File: config.mk
export PLATFORM = ihp-sg13g2
export DESIGN_NAME = tanh4_act_requant
export DESIGN_NICKNAME = d
export VERILOG_FILES = /design/src/rtl/tanh4_act_requant.sv
export SDC_FILE = /design/constraint.sdc
export NUM_CORES = 1
export LEC_CHECK = 0
export BUFFER_PORTS_ARGS = -buffer_cell sg13g2_buf_2
export CAP_MARGIN = 20
export CORE_UTILIZATION = 45
export CTS_BUF_LIST = sg13g2_buf_8
export DETAILED_ROUTE_END_ITERATION = 10
export PLACE_DENSITY = 0.69
export RECOVER_POWER = 100
export REMOVE_ABC_BUFFERS = 1
export SLEW_MARGIN = 20
export SYNTH_ARGS = -nofsm -noshare
export SYNTH_HDL_FRONTEND = slang
export SYNTH_SLANG_ARGS = --single-unit
File: constraint.sdc
create_clock -name clk -period 1.5 [get_ports clk]
set_input_delay 0.225 -clock clk [delete_from_list [all_inputs] [get_ports clk]]
set_output_delay 0.225 -clock clk [all_outputs]
set_load 0.005 [all_outputs]
File: src/rtl/tanh4_act_requant.sv
// Round/shift/saturate a wide signed sample down to a 4-bit tanh operand.
// The result goes through a 2-entry skid FIFO, and a sticky counter counts the saturated samples.
module tanh4_act_requant #(
  parameter int IN_W      = 12,
  parameter int SHIFT     = 4,
  parameter int SAT_CNT_W = 16
) (
  input  logic                 clk,
  input  logic                 rst,
  input  logic                 in_valid,
  output logic                 in_ready,
  input  logic [IN_W-1:0]      in_data,
  output logic                 out_valid,
  input  logic                 out_ready,
  output logic [3:0]           out_data,
  output logic [SAT_CNT_W-1:0] sat_count,
  input  logic                 clr_sat
);

  localparam logic signed [IN_W:0] MAX_V = (IN_W+1)'(7);
  localparam logic signed [IN_W:0] MIN_V = (IN_W+1)'(-8);

  logic signed [IN_W:0]   w_ext;
  logic signed [IN_W:0]   w_r;
  logic                   w_sat_hi;
  logic                   w_sat_lo;
  logic [3:0]             w_code;
  logic                   w_acc;
  logic                   w_emit;
  logic [1:0]             w_count_nxt;
  logic [3:0]             w_head_nxt;
  logic [3:0]             w_tail_nxt;

  logic [1:0]             r_count;
  logic [3:0]             r_head;
  logic [3:0]             r_tail;
  logic                   r_in_ready;
  logic [SAT_CNT_W-1:0]   r_sat_count;

  // One guard bit on top of IN_W, so adding the rounding constant can never overflow.
  assign w_ext = $signed({in_data[IN_W-1], in_data});

  generate
    if (SHIFT > 0) begin : g_round
      localparam logic signed [IN_W:0] HALF = (IN_W+1)'(1) << (SHIFT - 1);
      assign w_r = (w_ext + HALF) >>> SHIFT;
    end else begin : g_pass
      assign w_r = w_ext;
    end
  endgenerate

  assign w_sat_hi = (w_r > MAX_V);
  assign w_sat_lo = (w_r < MIN_V);
  assign w_code   = w_sat_hi ? 4'h7 : (w_sat_lo ? 4'h8 : w_r[3:0]);

  assign w_acc  = in_valid & r_in_ready;
  assign w_emit = (r_count != 2'd0) & out_ready;

  always_comb begin
    // NOTE: every output gets a default before the case, so no path leaves a value unassigned and no latch is inferred.
    w_count_nxt = r_count;
    w_head_nxt  = r_head;
    w_tail_nxt  = r_tail;
    case (r_count)
      2'd0: begin
        if (w_acc) begin
          w_head_nxt  = w_code;
          w_count_nxt = 2'd1;
        end
      end
      2'd1: begin
        if (w_acc && w_emit) begin
          w_head_nxt = w_code;
        end else if (w_acc) begin
          w_tail_nxt  = w_code;
          w_count_nxt = 2'd2;
        end else if (w_emit) begin
          w_count_nxt = 2'd0;
        end
      end
      default: begin
        if (w_emit) begin
          w_head_nxt  = r_tail;
          w_count_nxt = 2'd1;
        end
      end
    endcase
  end

  // in_ready is registered from the next occupancy, so out_ready has no combinational path to it.
  always_ff @(posedge clk) begin
    // NOTE: state registers use non-blocking assignments, so every flop samples its pre-edge value.
    if (rst) begin
      r_count    <= 2'd0;
      r_head     <= 4'h0;
      r_in_ready <= 1'b0;
    end else begin
      r_count    <= w_count_nxt;
      r_head     <= w_head_nxt;
      r_in_ready <= (w_count_nxt != 2'd2);
    end
  end

  // NOTE: the tail entry is storage qualified by r_count, so it needs no reset.
  always_ff @(posedge clk) begin
    r_tail <= w_tail_nxt;
  end

  always_ff @(posedge clk) begin
    if (rst || clr_sat) begin
      r_sat_count <= '0;
    end else if (w_acc && (w_sat_hi || w_sat_lo) && (r_sat_count != '1)) begin
      r_sat_count <= r_sat_count + 1'b1;
    end
  end

  assign in_ready  = r_in_ready;
  assign out_valid = (r_count != 2'd0);
  assign out_data  = r_head;
  assign sat_count = r_sat_count;

endmodule

Yosys cells after proc, flatten, opt, wreduce, memory -nomap -nowiden. Index checks and enable logic that the tools add are counted.

Bitwise operators: 3. Multiplexer cells: 12. $add $sub $neg: 2. Magnitude comparators: 2. Equal/unequal tests: 5. Reductions and logical operators: 10.

Operators with widths (number): $mux W4 (5); $add A16 B1 Y16 const B (1); $ne A16 B16 Y1 const B (1); $add A12 B5 Y13 const B (1); $mux W2 (5); $gt A9 B4 Y1 const B (1); $lt A9 B4 Y1 const B (1); $pmux W4 S2 (1); $ne A2 B2 Y1 const B (3); $reduce_and A3 Y1 (2); $pmux W2 S2 (1); $logic_and A1 B1 Y1 (3); $reduce_bool A3 Y1 (1); $and A1 B1 Y1 (2); $eq A2 B1 Y1 const B (1); $logic_not A2 Y1 (1); $logic_or A1 B1 Y1 (2); $reduce_bool A2 Y1 (1); $not A1 Y1 (1).

Output and inout bits: 22. Bits of input ports: 17. Register bits after elaboration: 27. Word-level logic and storage cells: 39.

Depth between registers and ports, before layout. Gate-level depths: netlist (run 1).

Depth after elaboration: 7. Gate-level depth with buffers: 6. Gate-level depth less buffers: 5.

Worst setup path before layout (run 1). Ideal clock, no wire load.

Path kind: flip-flop to flip-flop. Start: register r_sat_count[0], in the netlist sat_count[0]. End: register r_sat_count[7], in the netlist sat_count[7]. Slack: 0.309 ns. Library setup time: 0.122 ns. Cell stages (with the launch flop): 6. Clock period less this slack: 1.191 ns. Arrival: 1.069 ns. Data required time: 1.378 ns. Path buffers: 0. Path through: dfrbpq_1 -> nand4_1 -> or4_2 -> and4_2 -> nand3_1 -> mux2_1.

Word-level cells in the longest chain between the ends: 2. Elaborated cells on any way between the ends: 3. Classes of those cells: add/sub (1); eq/ne (1); reduce/logical (1).

Ends and longest elaborated chain: start: declaration (line 38) `logic [SAT_CNT_W-1:0] r_sat_count;`; start signal: assignment (line 113) `r_sat_count <= r_sat_count + 1'b1;`; branches (longest 2 deep; another with $add A16 B1 Y16).

Parallel ways; which one is timed is not known. A chain may end at the register's enable or synchronous reset.

Worst setup path in the final report (run 1).
Start: register r_sat_count[6], in the netlist sat_count[6]. End: register r_sat_count[2], in the netlist sat_count[2].

Word-level cells in the longest chain between the ends: 2.

Ends and longest elaborated chain: $ne A16 B16 Y1 (line 112) `end else if (w_acc && (w_sat_hi || w_sat_lo) && (r_sat_count != '1)) begin`; $logic_and A1 B1 Y1 (line 112).

No other way between the ends.

==> reports/summary.log, run 1 <==
qor: global_routing.gr-total-overflow 0
qor: placement.dpl.hpwl 4070 um
qor: timing.slew_violations 0
qor: global_routing.antenna_found_initial 0
qor: final_layout.drive_gt1_share 8.40%
qor: clocking.clock-sinks 27
qor: clocking.postCtsHoldBufs 0
qor: critical_path.path_delay_family simple AND/OR/NAND/NOR gates
qor: critical_path.crit_fanout 8
qor: floorplan.core 5950 um2
qor: critical_path.timing.critical_path.cells nand4_1 -> or4_2 -> nand4_1 -> buf_1 -> or3_2 -> a21oi_1
qor: critical_path.worstSetupEndpointType flip-flop
qor: critical_path.timing.critical_path.from sat_count[6]
qor: job.max_cap_viol_count 0
qor: clocking.cts_root_buf sg13g2_buf_8
qor: timing.grt_setup_unrepaired false
qor: clocking.post-cts-setup-buffers 0
qor: placement.place.gp.congestion 0.491
qor: global_routing.first_global_vias 1,481
qor: critical_path.ff2ff_path_depth 6
qor: clocking.clock_path_buffers 2
qor: logic_synthesis.synth_xor_area_share 2.06%
qor: floorplan.floorplan.initialDensity 47.3%
qor: timing.timing_worst_slew_pin_value 0.255 ns
qor: power.power_leakage 0.168 uW
qor: final_layout.num_antenna_cells 0
qor: logic_synthesis.post_synth_instance_area 2810 um2
qor: status.status complete, no violations
qor: timing.final_hold_viols 0
qor: final_layout.instances_no_fill 250
qor: critical_path.worst-path-stages 6
qor: floorplan.die_width 114 um
qor: critical_path.critical_path.max_stage_delay 0.31 ns
qor: clocking.cts_buffers 5
qor: detailed_routing.number_of_nets_with_antenna_violations_after_detailed_routing 0
qor: critical_path.crit_type reg -> reg
qor: final_layout.multi_input_comb_area 1390 um2
qor: logic_synthesis.synth_comb_area_leader simple AND/OR/NAND/NOR gates
qor: detailed_routing.post-route-drc-count 0
qor: detailed_routing.detailedRoute.firstPassIterationCount 4
qor: logic_synthesis.synthesis.area_per_instance 15.6 um2
qor: power.vdd_ir_drop_max 0.00516 V
qor: global_routing.grt_pass1_wl 8380 um
qor: final_layout.area.growth.synth_to_final 21.4%
qor: logic_synthesis.syn-instance-count 180
qor: placement.dpl_worst_slack 0.122 ns
qor: critical_path.worstPathArrival 1.32 ns
qor: worst_hold_path.hold_path_class in -> reg
qor: placement.dp_cells 244
qor: power.power_per_cell_area 459 nW/um2
qor: timing.fin_crit 1.30 ns
qor: floorplan.design.portCount 39
qor: critical_path.crit_path_start_kind flip-flop
qor: detailed_routing.detail_route.wl_per_cell 20.4 um
qor: timing.report.final.setup_viol 0
qor: critical_path.timing.reg2reg.setup_slack 0.20 ns
qor: placement.number_of_input_and_output_port_buffers_inserted 35
qor: final_layout.fillers 356
qor: logic_synthesis.ys_seq_area_share 47.0%
qor: detailed_routing.via_per_inst 5.72
qor: clocking.cts_tree done
qor: critical_path.r2r_end sat_count[2]
qor: floorplan.die-height 114 um
qor: timing.fanout_violations 0
qor: clocking.cts_resized 0
qor: clocking.clk_latency 0.14 ns
qor: logic_synthesis.synth-warning-count 1
qor: floorplan.fp.dieArea 13,000 um2
qor: global_routing.grt.total_usage 5.67%
qor: clocking.cts-htree-levels 2
qor: critical_path.worst-endpoint-required 1.52 ns
qor: critical_path.crit_slowest_cell sg13g2_or4_2
qor: critical_path.worst_setup_path_endpoint sat_count[2]
qor: detailed_routing.via_count 1,430
qor: timing.max_clock_freq 770 MHz
qor: timing.slew-limit-headroom 89.8%
qor: final_layout.area.sequential 1320 um2
qor: detailed_routing.drtIter0Drc 41
qor: critical_path.critical_path.most_common_cell sg13g2_nand4_1
qor: critical_path.crit-reg2reg-launch sat_count[6]
qor: critical_path.cp.buffers_inverters 1
qor: logic_synthesis.flops_latches_synth 27
qor: timing.fin_crit_sh 86.5%
qor: logic_synthesis.post_synth_num_cell_types 30
qor: detailed_routing.route.final.wire_length 5100 um
qor: floorplan.std_cell_rows 20
qor: logic_synthesis.synth_top_flop_cell sg13g2_dfrbpq_1
qor: timing.worst_slack 0.202 ns
qor: clocking.cts.reportedPaths.clkPinSlew 0.03 ns
qor: logic_synthesis.muxShareOfSynthArea 1.94%
qor: final_layout.layout.nets 268
qor: logic_synthesis.synthesized_area_fraction_occupied_by_ao_oa_aoi_and_oai_cells 14.1%
qor: logic_synthesis.yosys.area_share.simple 31.4%
qor: timing.fin_tns_setup 0 ns
qor: floorplan.tapcell.inserted 0
qor: global_routing.grt_start_max_net_pins 9
qor: timing.finClkSkew 0.00139 ns
[metrics by stage]
step	hold WS (ns)	utilization [%]	area, um2	total power [uW]
floorplan	0.278	-	2950	1110
global placement	0.295	56.0	3330	1160
detailed placement	0.297	56.0	3330	1160
CTS	0.229	58.1	3460	1580
global route	0.230	57.3	3410	1620
finish	0.235	57.3	3410	1570
[power breakdown]
group	switching [uW]	internal [uW]	total, uW
combinational	62.0	48.2	110
sequential	14.1	1020	1040
clock	169	248	417
[routing by layer]
metal	part of all wire (%)	vias to the layer above	GRT usage (%)	wire length, um
Metal5	0	-	0	0
Metal4	1.3	0	0	65
Metal2	53	625	13.7	2690
Metal1	-	789	-	-
Metal3	46	16	9.44	2350
[layout by cell type (no fill, tap or decap), drive strengths merged, types with 7 or more instances in the layout]
cell	n
buf	49
dfrbpq	27
tiehi	27
a21oi	21
nand2	16
o21ai	15
nand4	12
nand3	12
nor2	10
inv	8
or3	8
nor3	7
[logic make-up (layout without fill, tap and decap cells)]
family                    after synthesis  in the layout
xor gates and xnor gates                4              4
buffers and inverters                  13             57
DFF                                    27             27
AOI/OAI and AO/OA                      41             41
muxes                                   3              3
and+or+nand+nor                        91             91
other                                   1             27
[synth_stat cells (all sizes together) (4+ instances only)]
master / n / share of area [%]
nor2: 10 / 2.6
nand2: 16 / 4.1
and2: 6 / 1.9
a21oi: 21 / 6.8
nand3: 12 / 3.9
inv: 7 / 1.4
nand2b: 6 / 1.9
nor3: 7 / 2.5
o21ai: 15 / 4.8
dfrbpq: 27 / 47
buf: 6 / 1.9
a221oi: 4 / 2.1
nand4: 12 / 4.6
or3: 8 / 3.7
[how the worst min path moves through the flow]
stage,from,to,slack [ns],depth (start not counted)
2_1_floorplan,rst,in_ready,0.28,1
3_3_place_gp,r_tail[2],r_tail[2],0.30,2
3_5_place_dp,r_tail[2],r_tail[2],0.30,2
4_1_cts,out_ready,r_count[1],0.23,2
5_1_grt,out_ready,r_count[1],0.23,2
6_report,out_ready,r_count[1],0.23,2
[state kept, by name, indices dropped and copies added, names as in the netlist]
| register | flops |
|---|---|
| sat_count | 16 |
| out_data | 4 |
| r_tail | 4 |
| r_count | 2 |
| in_ready | 1 |
[layout make-up]
class	count	area share [%]
Clock inverter	1	0.159
Tie cell	27	5.74
Clock buffer	5	3.46
Inverter	7	1.12
Multi-Input combinational cell	139	40.7
Timing Repair Buffer	44	10.0
Sequential cell	27	38.8
Power figures use the tool's default switching activity.
==> inputs of run 2 (changes only) <==
Settings changed: ABC_AREA set to 1.
==> run 2 against run 1 <==
  * Synthesized cell count is 12% higher
  * Area after synthesis increased by 0.97%
  * Clock skew is 0.0021 ns higher
  * Setup slack got worse by 0.12 ns
  * Final cell count up 12%
  * Sequential share of layout area down 1.5 points
  * Sequential cell count unchanged
  * Maximum frequency shrank 8.4%
  * Utilization is 2.6 points higher
  * Non-clock buffer count is 7 higher
  * Critical path type unchanged
  * Highest routed layer unchanged
==> reports/summary.log, run 2 <==
qor: status.status complete, no violations
qor: worst_hold_path.hold_path_class in -> reg
qor: logic_synthesis.synth.top_cells.by_area sg13g2_dfrbpq_1 (47%), sg13g2_nand2_1 (8.9%), sg13g2_a21oi_1 (7.0%), sg13g2_nand3_1 (5.4%), sg13g2_inv_1 (5.2%)
qor: clocking.cts-htree-levels 2
qor: timing.fin_crit 1.42 ns
qor: logic_synthesis.synth_comb_area_leader simple AND/OR/NAND/NOR gates
qor: logic_synthesis.synth_most_common_cell sg13g2_nand2_1
qor: final_layout.mostFrequentLayoutCell sg13g2_buf_1
qor: timing.grt_setup_unrepaired true
qor: floorplan.die_width 114 um
qor: critical_path.worstPathArrival 1.45 ns
qor: timing.fanout_violations 0
qor: power.vdd_ir_drop_max 0.00406 V
qor: critical_path.worstSetupEndpointType flip-flop
qor: critical_path.crit_path_start_kind flip-flop
qor: floorplan.die-height 114 um
qor: detailed_routing.detail_route.wl_per_cell 18.6 um
qor: final_layout.layout.nets 298
qor: global_routing.grt.total_usage 5.64%
qor: critical_path.crit_slowest_cell sg13g2_dfrbpq_2
qor: final_layout.largest_register_ffs 16
qor: placement.place.gp.congestion 0.494
qor: critical_path.critical_path.max_stage_delay 0.19 ns
qor: global_routing.first_global_vias 1,444
qor: logic_synthesis.synth_top_cells_by_count sg13g2_nand2_1 (35), sg13g2_dfrbpq_1 (27), sg13g2_inv_1 (27), sg13g2_a21oi_1 (22), sg13g2_nor2_1 (20)
qor: job.max_cap_viol_count 0
qor: timing.finClkSkew 0.00350 ns
qor: floorplan.design.portCount 39
qor: power.power_leakage 0.157 uW
qor: floorplan.fp.dieArea 13,100 um2
qor: global_routing.gr-total-overflow 0
qor: final_layout.drive_gt1_share 17.5%
qor: floorplan.core 5950 um2
qor: logic_synthesis.synthesized_area_fraction_occupied_by_ao_oa_aoi_and_oai_cells 10.9%
qor: timing.report.final.setup_viol 0
qor: logic_synthesis.yosys.area_share.simple 28.8%
qor: clocking.clock-sinks 27
qor: detailed_routing.drtIter0Drc 98
qor: timing.slew-limit-headroom 89.0%
qor: clocking.cts_root_buf sg13g2_buf_8
qor: global_routing.grt_start_max_net_pins 9
qor: placement.dpl.hpwl 4150 um
qor: logic_synthesis.synthDominantCellAreaShare 46.6%
qor: timing.hold_ws 0.229 ns
qor: timing.final_hold_viols 0
qor: final_layout.top_library_cells_by_usage_in_the_layout_fill_and_taps_aside sg13g2_buf_1 (31), sg13g2_nand2_1 (30), sg13g2_inv_1 (28)
qor: logic_synthesis.synthDominantAreaCellType sg13g2_dfrbpq_1
qor: global_routing.grt_pass1_wl 8110 um
qor: timing.timing_worst_slew_pin_value 0.276 ns
qor: logic_synthesis.ys_seq_area_share 46.6%
qor: critical_path.timing.critical_path.cells nand3_1 -> nor3_2 -> nand4_1 -> nor3_2 -> nand4_1 -> buf_2 -> buf_2 -> a21oi_2 -> nor2_1
qor: clocking.postCtsHoldBufs 0
qor: logic_synthesis.muxShareOfSynthArea 1.92%
qor: power.power_per_cell_area 451 nW/um2
qor: detailed_routing.post-route-drc-count 0
qor: final_layout.num_antenna_cells 0
qor: power.post-layout-total-power 1610 uW
qor: final_layout.instances_no_fill 280
qor: detailed_routing.number_of_nets_with_antenna_violations_after_detailed_routing 0
qor: final_layout.area.growth.synth_to_final 25.6%
qor: clocking.cts_buffers 5
qor: logic_synthesis.synthesis.area_per_instance 14.1 um2
qor: detailed_routing.detailedRoute.firstPassIterationCount 4
qor: logic_synthesis.synth_xor_area_share 4.09%
qor: detailed_routing.via_per_inst 5.08
qor: clocking.cts.reportedPaths.clkPinSlew 0.03 ns
qor: floorplan.tapcell.inserted 0
qor: detailed_routing.via_count 1,421
qor: clocking.clock_path_buffers 2
qor: logic_synthesis.syn-instance-count 201
qor: timing.max_clock_freq 706 MHz
qor: critical_path.crit_fanout 8
qor: clocking.cts_tree done
qor: logic_synthesis.synth-warning-count 1
qor: timing.slew_violations 0
qor: logic_synthesis.post_synth_instance_area 2840 um2
qor: clocking.clk_latency 0.14 ns
qor: logic_synthesis.synth_top_flop_cell sg13g2_dfrbpq_1
qor: global_routing.antenna_found_initial 0
qor: critical_path.crit_type reg -> reg
qor: critical_path.worst-endpoint-required 1.53 ns
qor: floorplan.floorplan.initialDensity 47.7%
qor: timing.fin_crit_sh 94.5%
qor: logic_synthesis.post_synth_num_cell_types 27
qor: placement.dp_cells 269
qor: placement.number_of_input_and_output_port_buffers_inserted 35
qor: detailed_routing.route.final.wire_length 5200 um
qor: logic_synthesis.flops_latches_synth 27
qor: floorplan.std_cell_rows 20
[run 2: changes by cell type after synthesis, moves of 5 or more]
cell | before | now
sg13g2_inv_1 | 7 | 27
sg13g2_nand2_1 | 16 | 35
sg13g2_nor2_1 | 10 | 20
sg13g2_nand4_1 | 12 | 3
sg13g2_o21ai_1 | 15 | 8
sg13g2_or3_1 | 7 | 0
sg13g2_nand2b_1 | 6 | 0
sg13g2_and2_1 | 6 | 1
sg13g2_nand3_1 | 12 | 17
[run 2: final cells by class]
cell class,count,area (um2)
Tie cell,27,196
Clock inverter,1,5.44
Multi-Input combinational cell,141,1360
Sequential cell,27,1330
Clock buffer,5,118
Inverter,28,154
Timing Repair Buffer,51,406
Fill cell,361,2390
[run 2: worst paths after layout]
check / startpoint / to / slack [ns] / depth (start not counted)
min reg2reg: out_data[3] / out_data[3] / 0.30 / 2
max: sat_count[0] / sat_count[5] / 0.08 / 9
max reg2reg: sat_count[0] / sat_count[5] / 0.08 / 9
min: rst / out_data[3] / 0.23 / 2
[run 2: cell families after synthesis]
kind of cell              count (synthesis)
AOI/OAI and AO/OA                        33
xor gates and xnor gates                  8
buffers and inverters                    32
DFF                                      27
muxes                                     3
other                                     1
and+or+nand+nor                          97
[run 2: critical path: cells and delay by family, from the launching register on]
| kind | cells | cell delay, ns |
|---|---|---|
| AO/OA/AOI/OAI | 1 | 0.06 |
| buffers and inverters | 2 | 0.27 |
| flip-flops | 1 | 0.19 |
| AND/OR/NAND/NOR | 6 | 0.77 |
[run 2: repair_timing]
item                       in CTS  in global routing
resized for setup               0                 20
hold endpoints to repair        0                  0
setup endpoints to repair       0                 15
setup buffers                   0                  5
[run 2: report_power, final]
part / total [uW] / internal (uW) / switching (uW)
clock network: 419 / 248 / 171
registers: 1060 / 1050 / 17.9
logic: 127 / 54.8 / 72.0
[run 2: stage by stage]
stage / setup slack (ns) / utilization, % / instance area (um2) / TNS (ns)
floorplan: -0.143 / - / 2970 / -1.70
global placement: 0.107 / 56.6 / 3370 / 0
finish: 0.0832 / 59.9 / 3570 / 0
CTS: 0.0796 / 58.7 / 3490 / 0
global route: -0.0359 / 59.9 / 3570 / -0.168
detailed placement: 0.0884 / 56.6 / 3370 / 0
[run 2: per-layer routing]
layer	up-vias	wire length, um	global-route usage [%]
Metal5	-	0	0
Metal3	14	2110	8.44
Metal1	802	-	-
Metal4	0	42	0
Metal2	605	3050	14.9
==> inputs of run 3 (changes only) <==
Settings changed: CAP_MARGIN 20 to not set, CORE_ASPECT_RATIO set to 1.4, CTS_BUF_LIST sg13g2_buf_8 to sg13g2_buf_4.
==> run 3 against run 2 <==
  * The flow now finishes with violations (negative setup slack)
  * First-iteration DRC count increased by 57%
  * Non-clock buffer count increased by 26
  * Utilization increased by 1.9 points
  * Sequential share of layout area decreased by 1.8 points
  * Final cell count increased by 9.3%
  * Power decreased by 8.6%
  * Critical path depth increased by 2
  * Global-route usage increased by 0.25 points
  * Register-to-register slack got worse by 0.11 ns
  * Largest cell class is now registers
==> reports/summary.log, run 3 (same netlist as run 2, synthesis figures left out) <==
qor: global_routing.antenna_found_initial 0
qor: floorplan.floorplan.initialDensity 46.9%
qor: global_routing.grt.total_usage 5.88%
qor: worst_hold_path.min_from rst
qor: critical_path.timing.reg2reg.setup_slack -0.02 ns
qor: detailed_routing.post-route-drc-count 0
qor: placement.dpl.hpwl 4150 um
qor: power.power_per_cell_area 393 nW/um2
qor: worst_hold_path.min_delay_endpoint out_data[3]
qor: global_routing.gr-total-overflow 0
qor: global_routing.grt_pass1_wl 8390 um
qor: clocking.postCtsHoldBufs 0
qor: critical_path.crit-reg2reg-launch sat_count[0]
qor: floorplan.design.portCount 39
qor: timing.finClkSkew 0.00239 ns
qor: global_routing.first_global_vias 1,409
qor: global_routing.gr_util_metal4 0%
qor: clocking.cts.reportedPaths.clkPinSlew 0.05 ns
qor: detailed_routing.number_of_nets_with_antenna_violations_after_detailed_routing 0
qor: floorplan.fp.dieArea 13,200 um2
qor: critical_path.crit_fanout 8
qor: placement.dpl_worst_slack 0.0552 ns
qor: clocking.cts_tree done
qor: detailed_routing.detailedRoute.firstPassIterationCount 4
qor: critical_path.crit_path_start_kind flip-flop
qor: timing.worst_slack -0.0249 ns
qor: detailed_routing.via_per_inst 5.26
qor: timing.fin_crit 1.52 ns
qor: final_layout.mostFrequentLayoutCell sg13g2_buf_1
qor: floorplan.core 6050 um2
qor: status.status finished, violations left
qor: critical_path.r2r_end sat_count[12]
qor: global_routing.grt_start_max_net_pins 9
qor: critical_path.timing.critical_path.cells nand3_1 -> nor3_2 -> nand4_1 -> nor3_2 -> nand4_1 -> buf_2 -> buf_8 -> buf_2 -> nand3_1 -> nand2_1 -> nor2_1
qor: clocking.clock_path_buffers 2
qor: status.violated_checks negative setup slack
qor: placement.place.gp.congestion 0.489
qor: clocking.clock-sinks 27
qor: global_routing.gr-usage-metal2 17.8%
qor: placement.postPlaceCellArea 3440 um2
qor: timing.timing_worst_slew_pin_value 0.282 ns
qor: final_layout.postLayoutCoreUtil 61.8%
qor: final_layout.largest_register_ffs 16
qor: clocking.cts_buffers 5
qor: final_layout.final_area 3740 um2
qor: critical_path.critical_path.max_stage_delay 0.20 ns
qor: global_routing.busiest_layer Metal2
qor: timing.final_hold_viols 0
qor: critical_path.crit_slowest_cell sg13g2_dfrbpq_1
qor: timing.fin_crit_sh 102%
qor: critical_path.worst-endpoint-required 1.58 ns
qor: clocking.clk_latency 0.19 ns
qor: global_routing.metal3_usage 7.50%
qor: floorplan.die-height 129 um
qor: detailed_routing.via_count 1,610
qor: timing.grt_setup_unrepaired true
qor: critical_path.cp.buffers_inverters 3
qor: detailed_routing.drtIter0Drc 154
qor: timing.fanout_violations 0
qor: critical_path.ff2ff_path_depth 11
qor: timing.slew-limit-headroom 88.7%
qor: detailed_routing.route.final.wire_length 5770 um
qor: power.power_leakage 0.152 uW
qor: floorplan.std_cell_rows 24
qor: job.max_cap_viol_count 0
qor: final_layout.area.growth.synth_to_final 31.8%
qor: critical_path.path_delay_family simple AND/OR/NAND/NOR gates
qor: timing.report.final.setup_viol 5
qor: detailed_routing.detail_route.wl_per_cell 18.9 um
qor: final_layout.layout.nets 324
qor: floorplan.die_width 102 um
qor: power.vdd_ir_drop_max 0.00395 V
qor: worst_hold_path.hold_path_class in -> reg
qor: final_layout.top_library_cells_by_usage_in_the_layout_fill_and_taps_aside sg13g2_buf_1 (50), sg13g2_nand2_1 (34), sg13g2_inv_1 (28)
qor: final_layout.drive_gt1_share 14.7%
qor: placement.number_of_input_and_output_port_buffers_inserted 35
qor: worst_hold_path.worst_hold_path.num_cells 2
qor: timing.slew_violations 0
qor: final_layout.num_antenna_cells 0
qor: clocking.cts_root_buf sg13g2_buf_4
qor: critical_path.worstSetupEndpointType flip-flop
qor: timing.max_clock_freq 656 MHz
qor: critical_path.crit_type reg -> reg
qor: timing.hold_ws 0.177 ns
qor: critical_path.worstPathArrival 1.60 ns
qor: floorplan.tapcell.inserted 0
qor: clocking.cts-htree-levels 2
==> run 3: cell types whose count changed in the layout (fill, tap and decap cells not counted), sizes merged <==
cell | before | now
buf | 56 | 82
==> run 3: routing by layer <==
metal / wire length, um / share of wire [%]
Metal2: 3490 / 61
Metal3: 2010 / 35
Metal4: 269 / 4.7
Metal5: 0 / 0
==> run 3: worst max path at each step <==
stage,startpoint,endpoint,slack [ns],cells after the start
after global routing,sat_count[1],sat_count[3],-0.11,15
after detailed placement,sat_count[1],sat_count[0],0.06,10
after CTS,sat_count[1],sat_count[13],0.008,10
after floorplan,sat_count[0],sat_count[10],-0.14,8
after global placement,sat_count[1],sat_count[1],0.07,10
final,sat_count[0],sat_count[12],-0.02,11
==> run 3: stage by stage <==
stage	setup TNS, ns	std cells	total power (uW)
after floorplan	-1.70	223	1150
after global placement	0	273	1200
after detailed placement	0	273	1210
after CTS	0	279	1480
after global routing	-1.14	306	1530
final	-0.0733	306	1470
==> run 3: layout make-up <==
type                            instances  area, um2
Clock buffer                            5       72.6
Clock inverter                          1       5.44
Multi-Input combinational cell        141       1310
Fill cell                             374       2310
Timing Repair Buffer                   77        673
Tie cell                               27        196
Inverter                               28        154
Sequential cell                        27       1330
==> run 3: what timing repair did <==
action | CTS | global route
setup endpoints to repair | 0 | 15
setup buffers | 0 | 28
resized for setup | 0 | 8
==> run 3: power breakdown <==
group	internal [uW]	switching [uW]
logic	62.1	74.2
clock network	125	150
registers	1040	19.0
